### src/rtl/idma_seq_pkg.sv
// rtl/idma_seq_pkg.sv - shared types, widths and beat math for the 1D dp sequencer
package idma_seq_pkg;

  localparam int unsigned DataWidth        = 32;
  localparam int unsigned AddrWidth        = 32;
  localparam int unsigned LenWidth         = 16;
  localparam int unsigned NumAxInFlightDef = 2;
  localparam int unsigned StrbWidth        = DataWidth / 8;
  localparam int unsigned OffW             = $clog2(StrbWidth);
  localparam int unsigned BeatW            = LenWidth + 1;

  typedef logic [AddrWidth-1:0] addr_t;
  typedef logic [LenWidth-1:0]  len_t;
  typedef logic [OffW-1:0]      off_t;
  typedef logic [BeatW-1:0]     beat_t;

  typedef struct packed {
    addr_t src_addr;
    addr_t dst_addr;
    len_t  length;
  } idma_seq_req_t;

  typedef struct packed {
    off_t offset;
    off_t tailer;
    off_t shift;
  } r_dp_req_t;

  typedef struct packed {
    off_t offset;
    off_t tailer;
    off_t shift;
  } w_dp_req_t;

  typedef struct packed {
    logic error;
  } r_dp_rsp_t;

  typedef struct packed {
    logic error;
  } w_dp_rsp_t;

  typedef struct packed {
    addr_t addr;
  } read_meta_channel_t;

  typedef struct packed {
    addr_t addr;
  } write_meta_channel_t;

  typedef enum logic [1:0] {
    SEQ_IDLE,
    SEQ_RUN,
    SEQ_DRAIN,
    SEQ_RESP
  } seq_state_e;

  // Number of bus words touched by len bytes starting at byte offset off.
  function automatic beat_t beat_count(input off_t off, input len_t len);
    logic [LenWidth+1:0] total;
    total = {{(LenWidth+2-OffW){1'b0}}, off} + {2'b00, len} + (LenWidth+2)'(StrbWidth - 1);
    return beat_t'(total >> OffW);
  endfunction

  // Unused bytes at the top of the last word.
  function automatic off_t tail_bytes(input off_t off, input len_t len);
    return off_t'(off_t'(0) - (off + len[OffW-1:0]));
  endfunction

endpackage

### src/rtl/idma_seq_beat_gen.sv
// rtl/idma_seq_beat_gen.sv - per-side beat counter, offset/tailer and meta+dp channel fork
import idma_seq_pkg::*;

module idma_seq_beat_gen #(
  parameter int unsigned InFlightLimit = 0
) (
  input  logic  clk_i,
  input  logic  rst_ni,
  input  logic  start_i,
  input  addr_t addr_i,
  input  len_t  len_i,
  input  off_t  shift_i,
  input  logic  active_i,
  output addr_t meta_addr_o,
  output logic  meta_valid_o,
  input  logic  meta_ready_i,
  output off_t  offset_o,
  output off_t  tailer_o,
  output off_t  shift_o,
  output logic  dp_valid_o,
  input  logic  dp_ready_i,
  input  logic  rsp_fire_i,
  output logic  issued_o,
  output logic  done_o
);

  addr_t base_q;
  off_t  off_q, tail_q, shift_q;
  beat_t nbeats_q, idx_q, pend_q;
  logic  meta_sent_q, dp_sent_q;
  logic  beat_left, may_issue, meta_fire, dp_fire, meta_done, dp_done;

  assign beat_left = (idx_q != nbeats_q);

  // A beat whose dp request already went out must still be allowed to finish its meta.
  if (InFlightLimit == 0) begin : g_unlimited
    assign may_issue = 1'b1;
  end else begin : g_limited
    assign may_issue = dp_sent_q || (pend_q < beat_t'(InFlightLimit));
  end

  assign meta_valid_o = active_i && beat_left && may_issue && !meta_sent_q;
  assign dp_valid_o   = active_i && beat_left && may_issue && !dp_sent_q;
  assign meta_fire    = meta_valid_o && meta_ready_i;
  assign dp_fire      = dp_valid_o && dp_ready_i;
  assign meta_done    = meta_sent_q || meta_fire;
  assign dp_done      = dp_sent_q || dp_fire;

  assign meta_addr_o = base_q + (addr_t'(idx_q) << OffW);
  assign offset_o    = (idx_q == '0) ? off_q : '0;
  assign tailer_o    = (idx_q == nbeats_q - beat_t'(1)) ? tail_q : '0;
  assign shift_o     = shift_q;
  assign issued_o    = !beat_left;
  assign done_o      = !beat_left && (pend_q == '0);

  always_ff @(posedge clk_i or negedge rst_ni) begin
    if (!rst_ni) begin
      base_q      <= '0;
      off_q       <= '0;
      tail_q      <= '0;
      shift_q     <= '0;
      nbeats_q    <= '0;
      idx_q       <= '0;
      pend_q      <= '0;
      meta_sent_q <= 1'b0;
      dp_sent_q   <= 1'b0;
    end else if (start_i) begin
      base_q      <= {addr_i[AddrWidth-1:OffW], {OffW{1'b0}}};
      off_q       <= addr_i[OffW-1:0];
      tail_q      <= tail_bytes(addr_i[OffW-1:0], len_i);
      shift_q     <= shift_i;
      nbeats_q    <= beat_count(addr_i[OffW-1:0], len_i);
      idx_q       <= '0;
      pend_q      <= '0;
      meta_sent_q <= 1'b0;
      dp_sent_q   <= 1'b0;
    end else begin
      if (meta_done && dp_done) begin
        idx_q       <= idx_q + beat_t'(1);
        meta_sent_q <= 1'b0;
        dp_sent_q   <= 1'b0;
      end else begin
        meta_sent_q <= meta_done;
        dp_sent_q   <= dp_done;
      end
      case ({dp_fire, rsp_fire_i})
        2'b10:   pend_q <= pend_q + beat_t'(1);
        2'b01:   pend_q <= pend_q - beat_t'(1);
        default: pend_q <= pend_q;
      endcase
    end
  end

endmodule

### src/rtl/idma_txrx_obi_dp_sequencer.sv
// rtl/idma_txrx_obi_dp_sequencer.sv - sequences one 1D transfer into read/write beat requests
import idma_seq_pkg::*;

module idma_txrx_obi_dp_sequencer #(
  parameter int unsigned NumAxInFlight = NumAxInFlightDef
) (
  input  logic                clk_i,
  input  logic                rst_ni,
  input  idma_seq_req_t       req_i,
  input  logic                req_valid_i,
  output logic                req_ready_o,
  output logic                rsp_o,
  output logic                rsp_valid_o,
  input  logic                rsp_ready_i,
  output read_meta_channel_t  ar_req_o,
  output logic                ar_valid_o,
  input  logic                ar_ready_i,
  output r_dp_req_t           r_dp_req_o,
  output logic                r_dp_valid_o,
  input  logic                r_dp_ready_i,
  input  r_dp_rsp_t           r_dp_rsp_i,
  input  logic                r_dp_valid_i,
  output logic                r_dp_ready_o,
  output write_meta_channel_t aw_req_o,
  output logic                aw_valid_o,
  input  logic                aw_ready_i,
  output w_dp_req_t           w_dp_req_o,
  output logic                w_dp_valid_o,
  input  logic                w_dp_ready_i,
  input  w_dp_rsp_t           w_dp_rsp_i,
  input  logic                w_dp_valid_i,
  output logic                w_dp_ready_o,
  output logic                busy_o
);

  seq_state_e state_q, state_d;
  logic       alive_q, err_q, accept, dp_rsp_ready;
  logic       r_rsp_fire, w_rsp_fire;
  logic       rd_issued, rd_done, wr_issued, wr_done;
  off_t       shift;

  assign accept     = req_valid_i && req_ready_o;
  assign shift      = off_t'(req_i.src_addr[OffW-1:0] - req_i.dst_addr[OffW-1:0]);
  assign r_rsp_fire = r_dp_valid_i && r_dp_ready_o;
  assign w_rsp_fire = w_dp_valid_i && w_dp_ready_o;

  always_comb begin
    state_d      = state_q;
    req_ready_o  = 1'b0;
    rsp_valid_o  = 1'b0;
    rsp_o        = 1'b0;
    dp_rsp_ready = 1'b0;
    case (state_q)
      SEQ_IDLE: begin
        // alive_q keeps ready low for the first cycle after reset is released
        req_ready_o = alive_q;
        if (req_valid_i && alive_q) begin
          state_d = (req_i.length == '0) ? SEQ_RESP : SEQ_RUN;
        end
      end
      SEQ_RUN: begin
        dp_rsp_ready = 1'b1;
        if (rd_issued && wr_issued) state_d = SEQ_DRAIN;
      end
      SEQ_DRAIN: begin
        dp_rsp_ready = 1'b1;
        if (rd_done && wr_done) state_d = SEQ_RESP;
      end
      SEQ_RESP: begin
        rsp_valid_o = 1'b1;
        rsp_o       = err_q;
        if (rsp_ready_i) state_d = SEQ_IDLE;
      end
      default: state_d = SEQ_IDLE;
    endcase
  end

  assign r_dp_ready_o = dp_rsp_ready;
  assign w_dp_ready_o = dp_rsp_ready;
  assign busy_o       = (state_q != SEQ_IDLE);

  always_ff @(posedge clk_i or negedge rst_ni) begin
    if (!rst_ni) begin
      state_q <= SEQ_IDLE;
      alive_q <= 1'b0;
      err_q   <= 1'b0;
    end else begin
      state_q <= state_d;
      alive_q <= 1'b1;
      if (accept) begin
        err_q <= 1'b0;
      end else if ((r_rsp_fire && r_dp_rsp_i.error) || (w_rsp_fire && w_dp_rsp_i.error)) begin
        err_q <= 1'b1;
      end
    end
  end

  idma_seq_beat_gen #(
    .InFlightLimit(0)
  ) i_read_gen (
    .clk_i       (clk_i),
    .rst_ni      (rst_ni),
    .start_i     (accept),
    .addr_i      (req_i.src_addr),
    .len_i       (req_i.length),
    .shift_i     (shift),
    .active_i    (state_q == SEQ_RUN),
    .meta_addr_o (ar_req_o.addr),
    .meta_valid_o(ar_valid_o),
    .meta_ready_i(ar_ready_i),
    .offset_o    (r_dp_req_o.offset),
    .tailer_o    (r_dp_req_o.tailer),
    .shift_o     (r_dp_req_o.shift),
    .dp_valid_o  (r_dp_valid_o),
    .dp_ready_i  (r_dp_ready_i),
    .rsp_fire_i  (r_rsp_fire),
    .issued_o    (rd_issued),
    .done_o      (rd_done)
  );

  idma_seq_beat_gen #(
    .InFlightLimit(NumAxInFlight)
  ) i_write_gen (
    .clk_i       (clk_i),
    .rst_ni      (rst_ni),
    .start_i     (accept),
    .addr_i      (req_i.dst_addr),
    .len_i       (req_i.length),
    .shift_i     (shift),
    .active_i    (state_q == SEQ_RUN),
    .meta_addr_o (aw_req_o.addr),
    .meta_valid_o(aw_valid_o),
    .meta_ready_i(aw_ready_i),
    .offset_o    (w_dp_req_o.offset),
    .tailer_o    (w_dp_req_o.tailer),
    .shift_o     (w_dp_req_o.shift),
    .dp_valid_o  (w_dp_valid_o),
    .dp_ready_i  (w_dp_ready_i),
    .rsp_fire_i  (w_rsp_fire),
    .issued_o    (wr_issued),
    .done_o      (wr_done)
  );

`ifndef SYNTHESIS
  a_r_rsp_legal: assert property (@(posedge clk_i) disable iff (!rst_ni) r_dp_valid_i |-> r_dp_ready_o);
  a_w_rsp_legal: assert property (@(posedge clk_i) disable iff (!rst_ni) w_dp_valid_i |-> w_dp_ready_o);
`endif

endmodule
### config.mk
export PLATFORM = asap7
export DESIGN_NAME = idma_txrx_obi_dp_sequencer
export DESIGN_NICKNAME = d
export VERILOG_FILES = /design/src/rtl/idma_seq_pkg.sv /design/src/rtl/idma_seq_beat_gen.sv /design/src/rtl/idma_txrx_obi_dp_sequencer.sv
export SDC_FILE = /design/constraint.sdc
export NUM_CORES = 1
export LEC_CHECK = 0
export BUFFER_PORTS_ARGS = -buffer_cell BUFx4_ASAP7_75t_R
export CAP_MARGIN = 20
export CORE_UTILIZATION = 50
export CORNER = BC
export DETAILED_ROUTE_END_ITERATION = 6
export PLACE_DENSITY = 0.71
export SYNTH_ARGS = -nofsm -noshare
export SYNTH_HDL_FRONTEND = slang
export SYNTH_SLANG_ARGS = --single-unit
### constraint.sdc
# times in ps, capacitances in fF
create_clock -name clk_i -period 750 [get_ports clk_i]
set_clock_uncertainty 5 [all_clocks]
set_input_delay 112.5 -clock clk_i [delete_from_list [all_inputs] [get_ports clk_i]]
set_output_delay 112.5 -clock clk_i [all_outputs]
set_load 2 [all_outputs]
==> impl_metrics.ini, run 1 <==
[global_routing]
grt_max_degree = 93
grt_overflow = 0
grt.total_usage_pct = 10.20
grt_pass1_wl_um = 6740
grt_pass1_vias = 13771

[die]
std_cell_rows = 75
coreArea_sq_um = 413.3
start_util_pct = 50.71
ios = 178
die_h_um = 22.47
dieArea_sq_um = 505.1
die_w_um = 22.47

[worst_setup_path]
end_kind = output pin
arrival_ps = 461
start_kind = flip-flop
path_cells = INVx1 > FAx1 > INVx1 > FAx1 > MAJx2 > MAJx2 > AO211x2 > AO22x1 > OA21x2 > OA22x2 > AO32x1 > OR4x1 > XOR2x2 > BUFx4
required_ps = 633
crit_slowest_cell = DFFASRHQNx1
max_stage_delay_ps = 64
crit_fanout = 9
critPathKind = flip-flop to output pin

[timing]
finalSetupViolCount = 0
finalCritPeriodShare_pct = 77.16
report.final.slew_viol_count = 0
max_freq_ghz = 1.728
worstMarginPinSlew_ps = 319.4
period_needed_ps = 578.7
rsz0062_at_grt = no
slew_headroom_pct = 0.1727
hold_ws_ps = 41.15
finalSetupTns_ps = 0
hold_viol = 0

[clock_tree]
htree_levels = 4
cts_buffers = 17
clockBufferDepth = 2
cts_setup_buffers = 0
clock_latency_ps = 69
cts.clk_slew.worst_paths_ps = 14
cts_hold_buf = 0
cts_root_buf = BUFx4
clock-sinks = 176
cts-resized-gates = 0
cts_tree = built

[logic_synthesis]
synth_common_cells = DFFASRHQNx1, AO21x1, NOR2x1
yosys_warnings = 1
async_flop_share_pct = 100.0
syn_area_sq_um = 209.6
ys_types = 46
ys.flop_type = DFFASRHQNx1
synth_area_leaders = DFFASRHQNx1, XOR2x2, XNOR2x2
syn_inst = 1554
synth-seq-cells = 176
synth.most_common_cell = DFFASRHQNx1
yosysSeqAreaShare_pct = 31.83
syn_avg_cell_area_sq_um = 0.1349
yosysTopAreaCellShare_pct = 31.83
synth_largest_area_cell = DFFASRHQNx1

[detailed_routing]
final_antenna_net_count = 0
first_iter_violations = 394
wirelength_um = 4259
vias = 14968
wl_m2_um = 1564
routedWlPerCell_um = 2.161
wl_m3_um = 2144
dr.pass1.iters = 4
drt-vias-per-instance = 7.594
drc = 0
wl_m4_um = 321

[cells_and_area]
syn_to_final_growth_pct = 12.42
design_area_sq_um = 235.6
finalNetCount = 1910
antenna-diode-count = 0
layout-drive-gt1-share_pct = 34.49
post-route-util_pct = 57.01

[pwr]
swShare_pct = 38.13
ir_worst_vdd_v = 0.003291
p_switching_w = 0.0009817
sequentialPowerShare_pct = 33.2
comb_power_share_pct = 54.9
pwr-share-clk_pct = 11.9
cellPowerDensity_nw_per_um2 = 10930
intPower_w = 0.001593
leakage_nw = 137.9

[place]
placed_area_sq_um = 230.5
io_buffer_count = 173
hpwl_um = 3197
place_congestion = 0.5668

[hold_path]
min_path_type = flip-flop to flip-flop

[flow_run]
timing.max_cap.violations = 0

[run_status]
status = finished clean
-- flip-flops by register name, indices dropped and copies added, names as in the netlist, 15 cells and up --
name / count
i_read_gen.base_q: 30
i_write_gen.base_q: 30
i_read_gen.idx_q: 17
i_read_gen.pend_q: 17
i_write_gen.idx_q: 17
i_write_gen.pend_q: 17
i_read_gen.nbeats_q: 15
i_write_gen.nbeats_q: 15
-- critical path: cells and delay by family, from the launching register on --
kind	cells	cell delay [ps]
compound gates	5	116
fa+ha+maj	4	93
simple gates	1	32
xor+xnor	1	25
flops	1	64
buf+inv	3	61
-- cell type report --
type / count / area (sq um)
inverters: 100 / 4.403
fillers: 2248 / 177.7
tie cells: 181 / 7.917
clock buffers: 21 / 4.184
flip-flops and latches: 176 / 66.72
well taps: 150 / 4.374
repair buffers: 178 / 18.36
multi-input cells: 1154 / 128.8
clock inverters: 11 / 0.9331
-- layer usage --
layer,vias up,GRT usage [%]
M3,767,20.78
M1,5694,-
M6,0,0
M7,-,0
M4,170,2.896
M2,8335,22.19
M5,2,4.123
-- metrics by stage --
stage | cells | setup slack, ps | power (W)
global route | 1971 | 153.7 | 0.002669
finish | 1971 | 171.3 | 0.002575
global placement | 1938 | 233.2 | 0.002261
CTS | 1971 | 167.1 | 0.002584
floorplan | 1733 | 289.2 | 0.001989
detailed placement | 1939 | 241.1 | 0.002273
-- kinds of logic (layout without fill, tap and decap cells) --
group / count (synthesis) / after routing / share of synthesized area, %
simple gates: 584 / 584 / 26.02
other cells: 2 / 181 / 0.04174
compound gates: 336 / 336 / 17.67
fa+ha+maj: 39 / 39 / 2.789
buf+inv: 222 / 310 / 6.713
xor+xnor: 195 / 195 / 14.93
flops: 176 / 176 / 31.83
-- layout by cell type (no fill, tap or decap), types with 29 or more instances in the layout --
cell type / Yosys / final
TIEHIx1: 1 / 177
DFFASRHQNx1: 176 / 176
BUFx4: 0 / 174
AO21x1: 142 / 142
NOR2x1: 112 / 112
XOR2x2: 106 / 106
INVx1: 98 / 98
XNOR2x2: 87 / 87
AND3x1: 83 / 83
NAND2x1: 76 / 76
OR3x1: 71 / 70
OA21x2: 57 / 57
AND2x2: 56 / 56
OR4x1: 47 / 47
AND4x1: 48 / 47
OAI21x1: 44 / 44
OR2x2: 39 / 39
MAJx2: 29 / 29
-- power by group through the flow --
stage / clock network [W] / logic, W / registers (W)
2_1_floorplan: 0 / 0.00127 / 0.000724
3_3_place_gp: 0 / 0.00140 / 0.000856
3_5_place_dp: 0 / 0.00141 / 0.000860
4_1_cts: 0.000312 / 0.00142 / 0.000853
5_1_grt: 0.000324 / 0.00147 / 0.000873
6_report: 0.000307 / 0.00141 / 0.000855
-- final timing paths --
path	from	endpoint	slack, ps	cells past startpoint
max	i_write_gen.idx_q[1]	aw_req_o[27]	171	14
min in group asynchronous	rst_ni	i_read_gen.pend_q[7]	53	1
min reg2reg	i_read_gen.nbeats_q[4]	i_read_gen.nbeats_q[4]	41	1
max in group asynchronous	rst_ni	i_write_gen.base_q[11]	508	2
max reg2reg	i_write_gen.idx_q[14]	i_write_gen.pend_q[16]	260	14
min	i_read_gen.nbeats_q[4]	i_read_gen.nbeats_q[4]	41	1
No activity file was read; power rests on OpenSTA's default activity.
==> run 2, diff against run 1 <==
- ABC_AREA: unset -> 1
- PLACE_DENSITY: 0.71 -> 0.74
- clock period: 750 -> 520 ps (I/O delays scaled with it)
==> run 2 against run 1 <==
Against the previous run:
- sequential cell count unchanged
- worst setup slack worse by 150 ps
- clock power is 50% higher
- largest cell class unchanged
==> impl_metrics.ini, run 2 <==
[clock_tree]
cts_root_buf = BUFx4
clock_latency_ps = 68
cts_setup_buffers = 0
clockBufferDepth = 2
cts.clk_slew.worst_paths_ps = 13
cts_buffers = 17
cts-resized-gates = 0
htree_levels = 4
clock-sinks = 176
cts_hold_buf = 0
cts_tree = built

[global_routing]
grt_pass1_vias = 14211
grt_overflow = 0
grt_pass1_wl_um = 7068
grt.total_usage_pct = 10.72
grt_max_degree = 97

[die]
coreArea_sq_um = 422.2
start_util_pct = 50.31
ios = 178
dieArea_sq_um = 511.2
die_w_um = 22.61
die_h_um = 22.61
std_cell_rows = 76

[place]
hpwl_um = 3469
io_buffer_count = 173
place_congestion = 0.5641
placed_area_sq_um = 238.4
dp_slack_ps = 83.89
dp.cells = 2143

[logic_synthesis]
synth_area_leaders = DFFASRHQNx1, XOR2x2, NOR2x1
async_flop_share_pct = 100.0
ys.flop_type = DFFASRHQNx1
yosysTopAreaCellShare_pct = 31.41
synth-seq-cells = 176
ys_types = 42
synth.most_common_cell = INVx1
yosys_warnings = 1
synth_common_cells = INVx1, NOR2x1, AO21x1
synth_largest_area_cell = DFFASRHQNx1
syn_avg_cell_area_sq_um = 0.1254
syn_inst = 1694
yosysSeqAreaShare_pct = 31.41
syn_area_sq_um = 212.4

[timing]
finalSetupTns_ps = 0
slew_headroom_pct = 25.49
hold_viol = 0
period_needed_ps = 500.4
finalSetupViolCount = 0
worstMarginPinSlew_ps = 238.4
fin_ws_ps = 19.56
report.final.slew_viol_count = 0
finalCritPeriodShare_pct = 96.24
max_freq_ghz = 1.998

[detailed_routing]
drc = 0
dr.pass1.iters = 4
drt-vias-per-instance = 7.011
wirelength_um = 4468
first_iter_violations = 275
routedWlPerCell_um = 2.051
final_antenna_net_count = 0
vias = 15270

[cells_and_area]
design_area_sq_um = 244.0
antenna-diode-count = 0
n_fill_cell = 2241
reg.largest.list = i_read_gen.base_q x30, i_write_gen.base_q x30
instances_no_fill = 2178
syn_to_final_growth_pct = 14.89
final_cell_mix = INVx1, NOR2x1, AO21x1
layout_commonest_cell = INVx1
finalNetCount = 2115
layout-drive-gt1-share_pct = 27.39

[worst_setup_path]
critPathKind = flip-flop to output pin
start_kind = flip-flop
max_stage_delay_ps = 53
arrival_ps = 417
crit_slowest_cell = DFFASRHQNx1
path_cells = NOR2x1 > FAx1 > INVx1 > FAx1 > INVx1 > AO221x1 > NAND2x1 > OAI21x1 > AND2x2 > AO21x1 > NAND2x1 > AOI21x1 > OAI21x1 > NOR2x1 > NAND2x1 > NOR2x1 > XNOR2x2 > BUFx4
crit_fanout = 5
critPathBufInv = 3
cp_top_family = simple AND/OR/NAND/NOR gates
required_ps = 437
end_kind = output pin

[hold_path]
min_path_type = input port to flip-flop

[pwr]
leakage_nw = 153.9
cellPowerDensity_nw_per_um2 = 10270
ir_worst_vdd_v = 0.002882
p_total_w = 0.002506

[flow_run]
timing.max_cap.violations = 0

[run_status]
status = finished clean
[run 2: routing by layer]
metal | GRT usage [%] | wire (um) | vias up | part of all wire [%]
M7 | 0 | 0 | - | 0
M3 | 20.78 | 2096 | 859 | 47
M2 | 25.83 | 1746 | 8407 | 39
M6 | 0 | 0 | 0 | 0
M5 | 2.823 | 117 | 0 | 2.6
M4 | 3.191 | 507 | 112 | 11
M1 | - | - | 5892 | -
[run 2: worst reg2reg max path, delay by kind of cell (launching register included)]
kind / cells / stage delay, ps
flops: 1 / 53
buf+inv: 4 / 87
compound gates: 7 / 130
fa+ha+maj: 1 / 24
simple gates: 6 / 89
[run 2: worst paths after layout]
kind	slack (ps)	to	start	cells after the start
worst max-delay path	20	ar_req_o[31]	i_read_gen.idx_q[0]	18
worst min-delay path	23	i_read_gen.base_q[5]	req_i[53]	2
worst max register to register	118	i_read_gen.pend_q[12]	i_read_gen.idx_q[0]	18
worst min register to register	39	i_read_gen.pend_q[1]	i_read_gen.pend_q[1]	1
max in group asynchronous	374	i_write_gen.pend_q[7]	rst_ni	2
min in group asynchronous	31	i_read_gen.base_q[17]	rst_ni	1
[run 2: stage by stage]
stage	hold WS (ps)	utilization, %
global route	14.88	57.80
detailed placement	38.72	56.46
global placement	37.99	56.42
CTS	18.57	57.74
finish	23.16	57.80
floorplan	35.82	-
[run 2: area by class of cell]
class / count / area, sq um / area share, %
Multi-Input combinational cell: 1218 / 130.3 / 53.40
Sequential cell: 176 / 66.72 / 27.34
Timing Repair Buffer: 184 / 18.91 / 7.750
Inverter: 235 / 10.37 / 4.248
Tie cell: 181 / 7.917 / 3.245
Clock buffer: 26 / 4.855 / 1.990
Tap cell: 152 / 4.432 / 1.816
Clock inverter: 6 / 0.5103 / 0.2091
[run 2: cell families (layout without fill, tap and decap cells)]
kind of cell | count (synthesis) | in the layout | synth area share (%)
compound gates | 389 | 389 | 19.10
fa+ha+maj | 15 | 15 | 1.270
simple gates | 628 | 628 | 26.86
xor+xnor | 186 | 186 | 14.09
other cells | 2 | 181 | 0.04119
buf+inv | 298 | 451 | 7.222
flops | 176 | 176 | 31.41
[run 2: power by group]
part	leakage, nW	switching (W)	internal [W]	total [W]
sequential	20.8	0.000113	0.000532	0.000645
clock	4.89	0.000199	0.000263	0.000462
combinational	128	0.000726	0.000673	0.00140
total	154	0.00104	0.00147	0.00251
==> run 3, diff against run 2 <==
- CELL_PAD_IN_SITES_DETAIL_PLACEMENT: unset -> 1
- CELL_PAD_IN_SITES_GLOBAL_PLACEMENT: unset -> 2
- CORE_ASPECT_RATIO: unset -> 1.1
- CORE_UTILIZATION: 50 -> 36
- PLACE_DENSITY: 0.74 -> unset
- PLACE_DENSITY_LB_ADDON: unset -> 0.1
==> run 3 against run 2 <==
Against the previous run:
- global-route usage shrank 1.6 points
- routed wire length is 15% higher
- die area grew 35%
- clock power rose by 30%
- sequential cell count unchanged
- largest power group unchanged
==> impl_metrics.ini, run 3 (synthesis gave the netlist of run 2 again) <==
[worst_setup_path]
arrival_ps = 411
path_cells = INVx1 > FAx1 > INVx1 > FAx1 > INVx1 > AO221x1 > NAND2x1 > OAI21x1 > AND2x2 > AO21x1 > NAND2x1 > AOI21x1 > OAI21x1 > NOR2x1 > NAND2x1 > NOR2x1 > XNOR2x2 > BUFx4
end_kind = output pin
critPathBufInv = 4
cp_top_family = simple AND/OR/NAND/NOR gates
crit_slowest_cell = DFFASRHQNx1
start_kind = flip-flop
crit_path_start = i_read_gen.idx_q[1]
rrSetupSlack_ps = 121
r2r-start = i_read_gen.idx_q[10]
required_ps = 437
max_stage_delay_ps = 52
timing.rr.end = i_read_gen.pend_q[15]
rr_worst_depth = 16
critPathKind = flip-flop to output pin
crit_fanout = 4

[hold_path]
hp-start = req_i[26]
hold_depth = 2
min_path_type = input port to flip-flop
hold_end = i_write_gen.base_q[10]

[clock_tree]
clock_latency_ps = 63
cts_tree = built
htree_levels = 4
cts_hold_buf = 0
cts-resized-gates = 0
cts_setup_buffers = 0
clock-sinks = 176
cts_buffers = 17
cts.clk_slew.worst_paths_ps = 12
clockBufferDepth = 2
cts_root_buf = BUFx8

[cells_and_area]
finalNetCount = 2120
antenna-diode-count = 0
reg.largest.list = i_read_gen.base_q x30, i_write_gen.base_q x30
syn_to_final_growth_pct = 16.41
n_fill_cell = 3779
final_cell_mix = INVx1, NOR2x1, AO21x1
layout-drive-gt1-share_pct = 27.57
layout_commonest_cell = INVx1

[pwr]
cellPowerDensity_nw_per_um2 = 10750
ir_worst_vdd_v = 0.002936
p_total_w = 0.002657
leakage_nw = 156.2

[detailed_routing]
routedWlPerCell_um = 2.316
wirelength_um = 5140
dr.pass1.iters = 5
first_iter_violations = 266
drc = 0
vias = 15203
final_antenna_net_count = 0
drt-vias-per-instance = 6.851

[timing]
report.final.slew_viol_count = 0
finalCritPeriodShare_pct = 95.04
hold_ws_ps = 27.44
hold_viol = 0
finalSetupViolCount = 0
period_needed_ps = 494.2
rsz0062_at_grt = no
worstMarginPinSlew_ps = 224.3
slew_headroom_pct = 29.91
finalSetupTns_ps = 0
max_freq_ghz = 2.023
fin_ws_ps = 25.77

[run_status]
status = finished clean

[die]
die_w_um = 25.16
die_h_um = 27.47
start_util_pct = 36.21
coreArea_sq_um = 586.6
ios = 178
dieArea_sq_um = 691.2
std_cell_rows = 94

[global_routing]
grt_pass1_vias = 14752
grt_pass1_wl_um = 8033
grt_overflow = 0
grt.total_usage_pct = 9.145
grt_max_degree = 89

[place]
hpwl_um = 4000
place_congestion = 0.5470
io_buffer_count = 173
dp_slack_ps = 81.55

[flow_run]
timing.max_cap.violations = 0
## run 3: routing by layer
metal | vias up | global-route usage [%] | wire, um
M7 | - | 0 | 0
M5 | 0 | 2.145 | 115
M4 | 87 | 2.772 | 329
M1 | 5902 | - | -
M2 | 8697 | 21.56 | 2219
M3 | 517 | 18.19 | 2476
M6 | 0 | 0 | 0
## run 3: final cells by class
class                           instances  area (sq um)  share of cell area [%]
Multi-Input combinational cell       1218         130.3                   52.70
Sequential cell                       176         66.72                   26.99
Timing Repair Buffer                  189         19.17                   7.755
Inverter                              235         10.37                   4.193
Tie cell                              181         7.917                   3.202
Clock buffer                           26         6.751                   2.730
Tap cell                              188         5.482                   2.217
Clock inverter                          6        0.5249                  0.2123
## run 3: worst max path at each step
stage / end / slack, ps / depth (start not counted)
floorplan: ar_req_o[31] / 122 / 17
global placement: ar_req_o[31] / 86 / 18
detailed placement: ar_req_o[31] / 82 / 18
CTS: ar_req_o[31] / 13 / 18
global route: ar_req_o[31] / 4 / 18
finish: ar_req_o[31] / 26 / 18
## run 3: report_power, final
| part | switching, W | internal, W |
|---|---|---|
| clock network | 0.000229 | 0.000373 |
| logic | 0.000732 | 0.000673 |
| registers | 0.000116 | 0.000533 |
| total | 0.00108 | 0.00158 |
## run 3: stage by stage
step                      util (%)  instances  instance area, sq um
after floorplan                  -       1873                 220.2
after global placement       40.85       2184                 239.6
after detailed placement     40.88       2185                 239.8
after CTS                    42.12       2217                 247.1
after global routing         42.15       2219                 247.2
final                        42.15       2219                 247.2
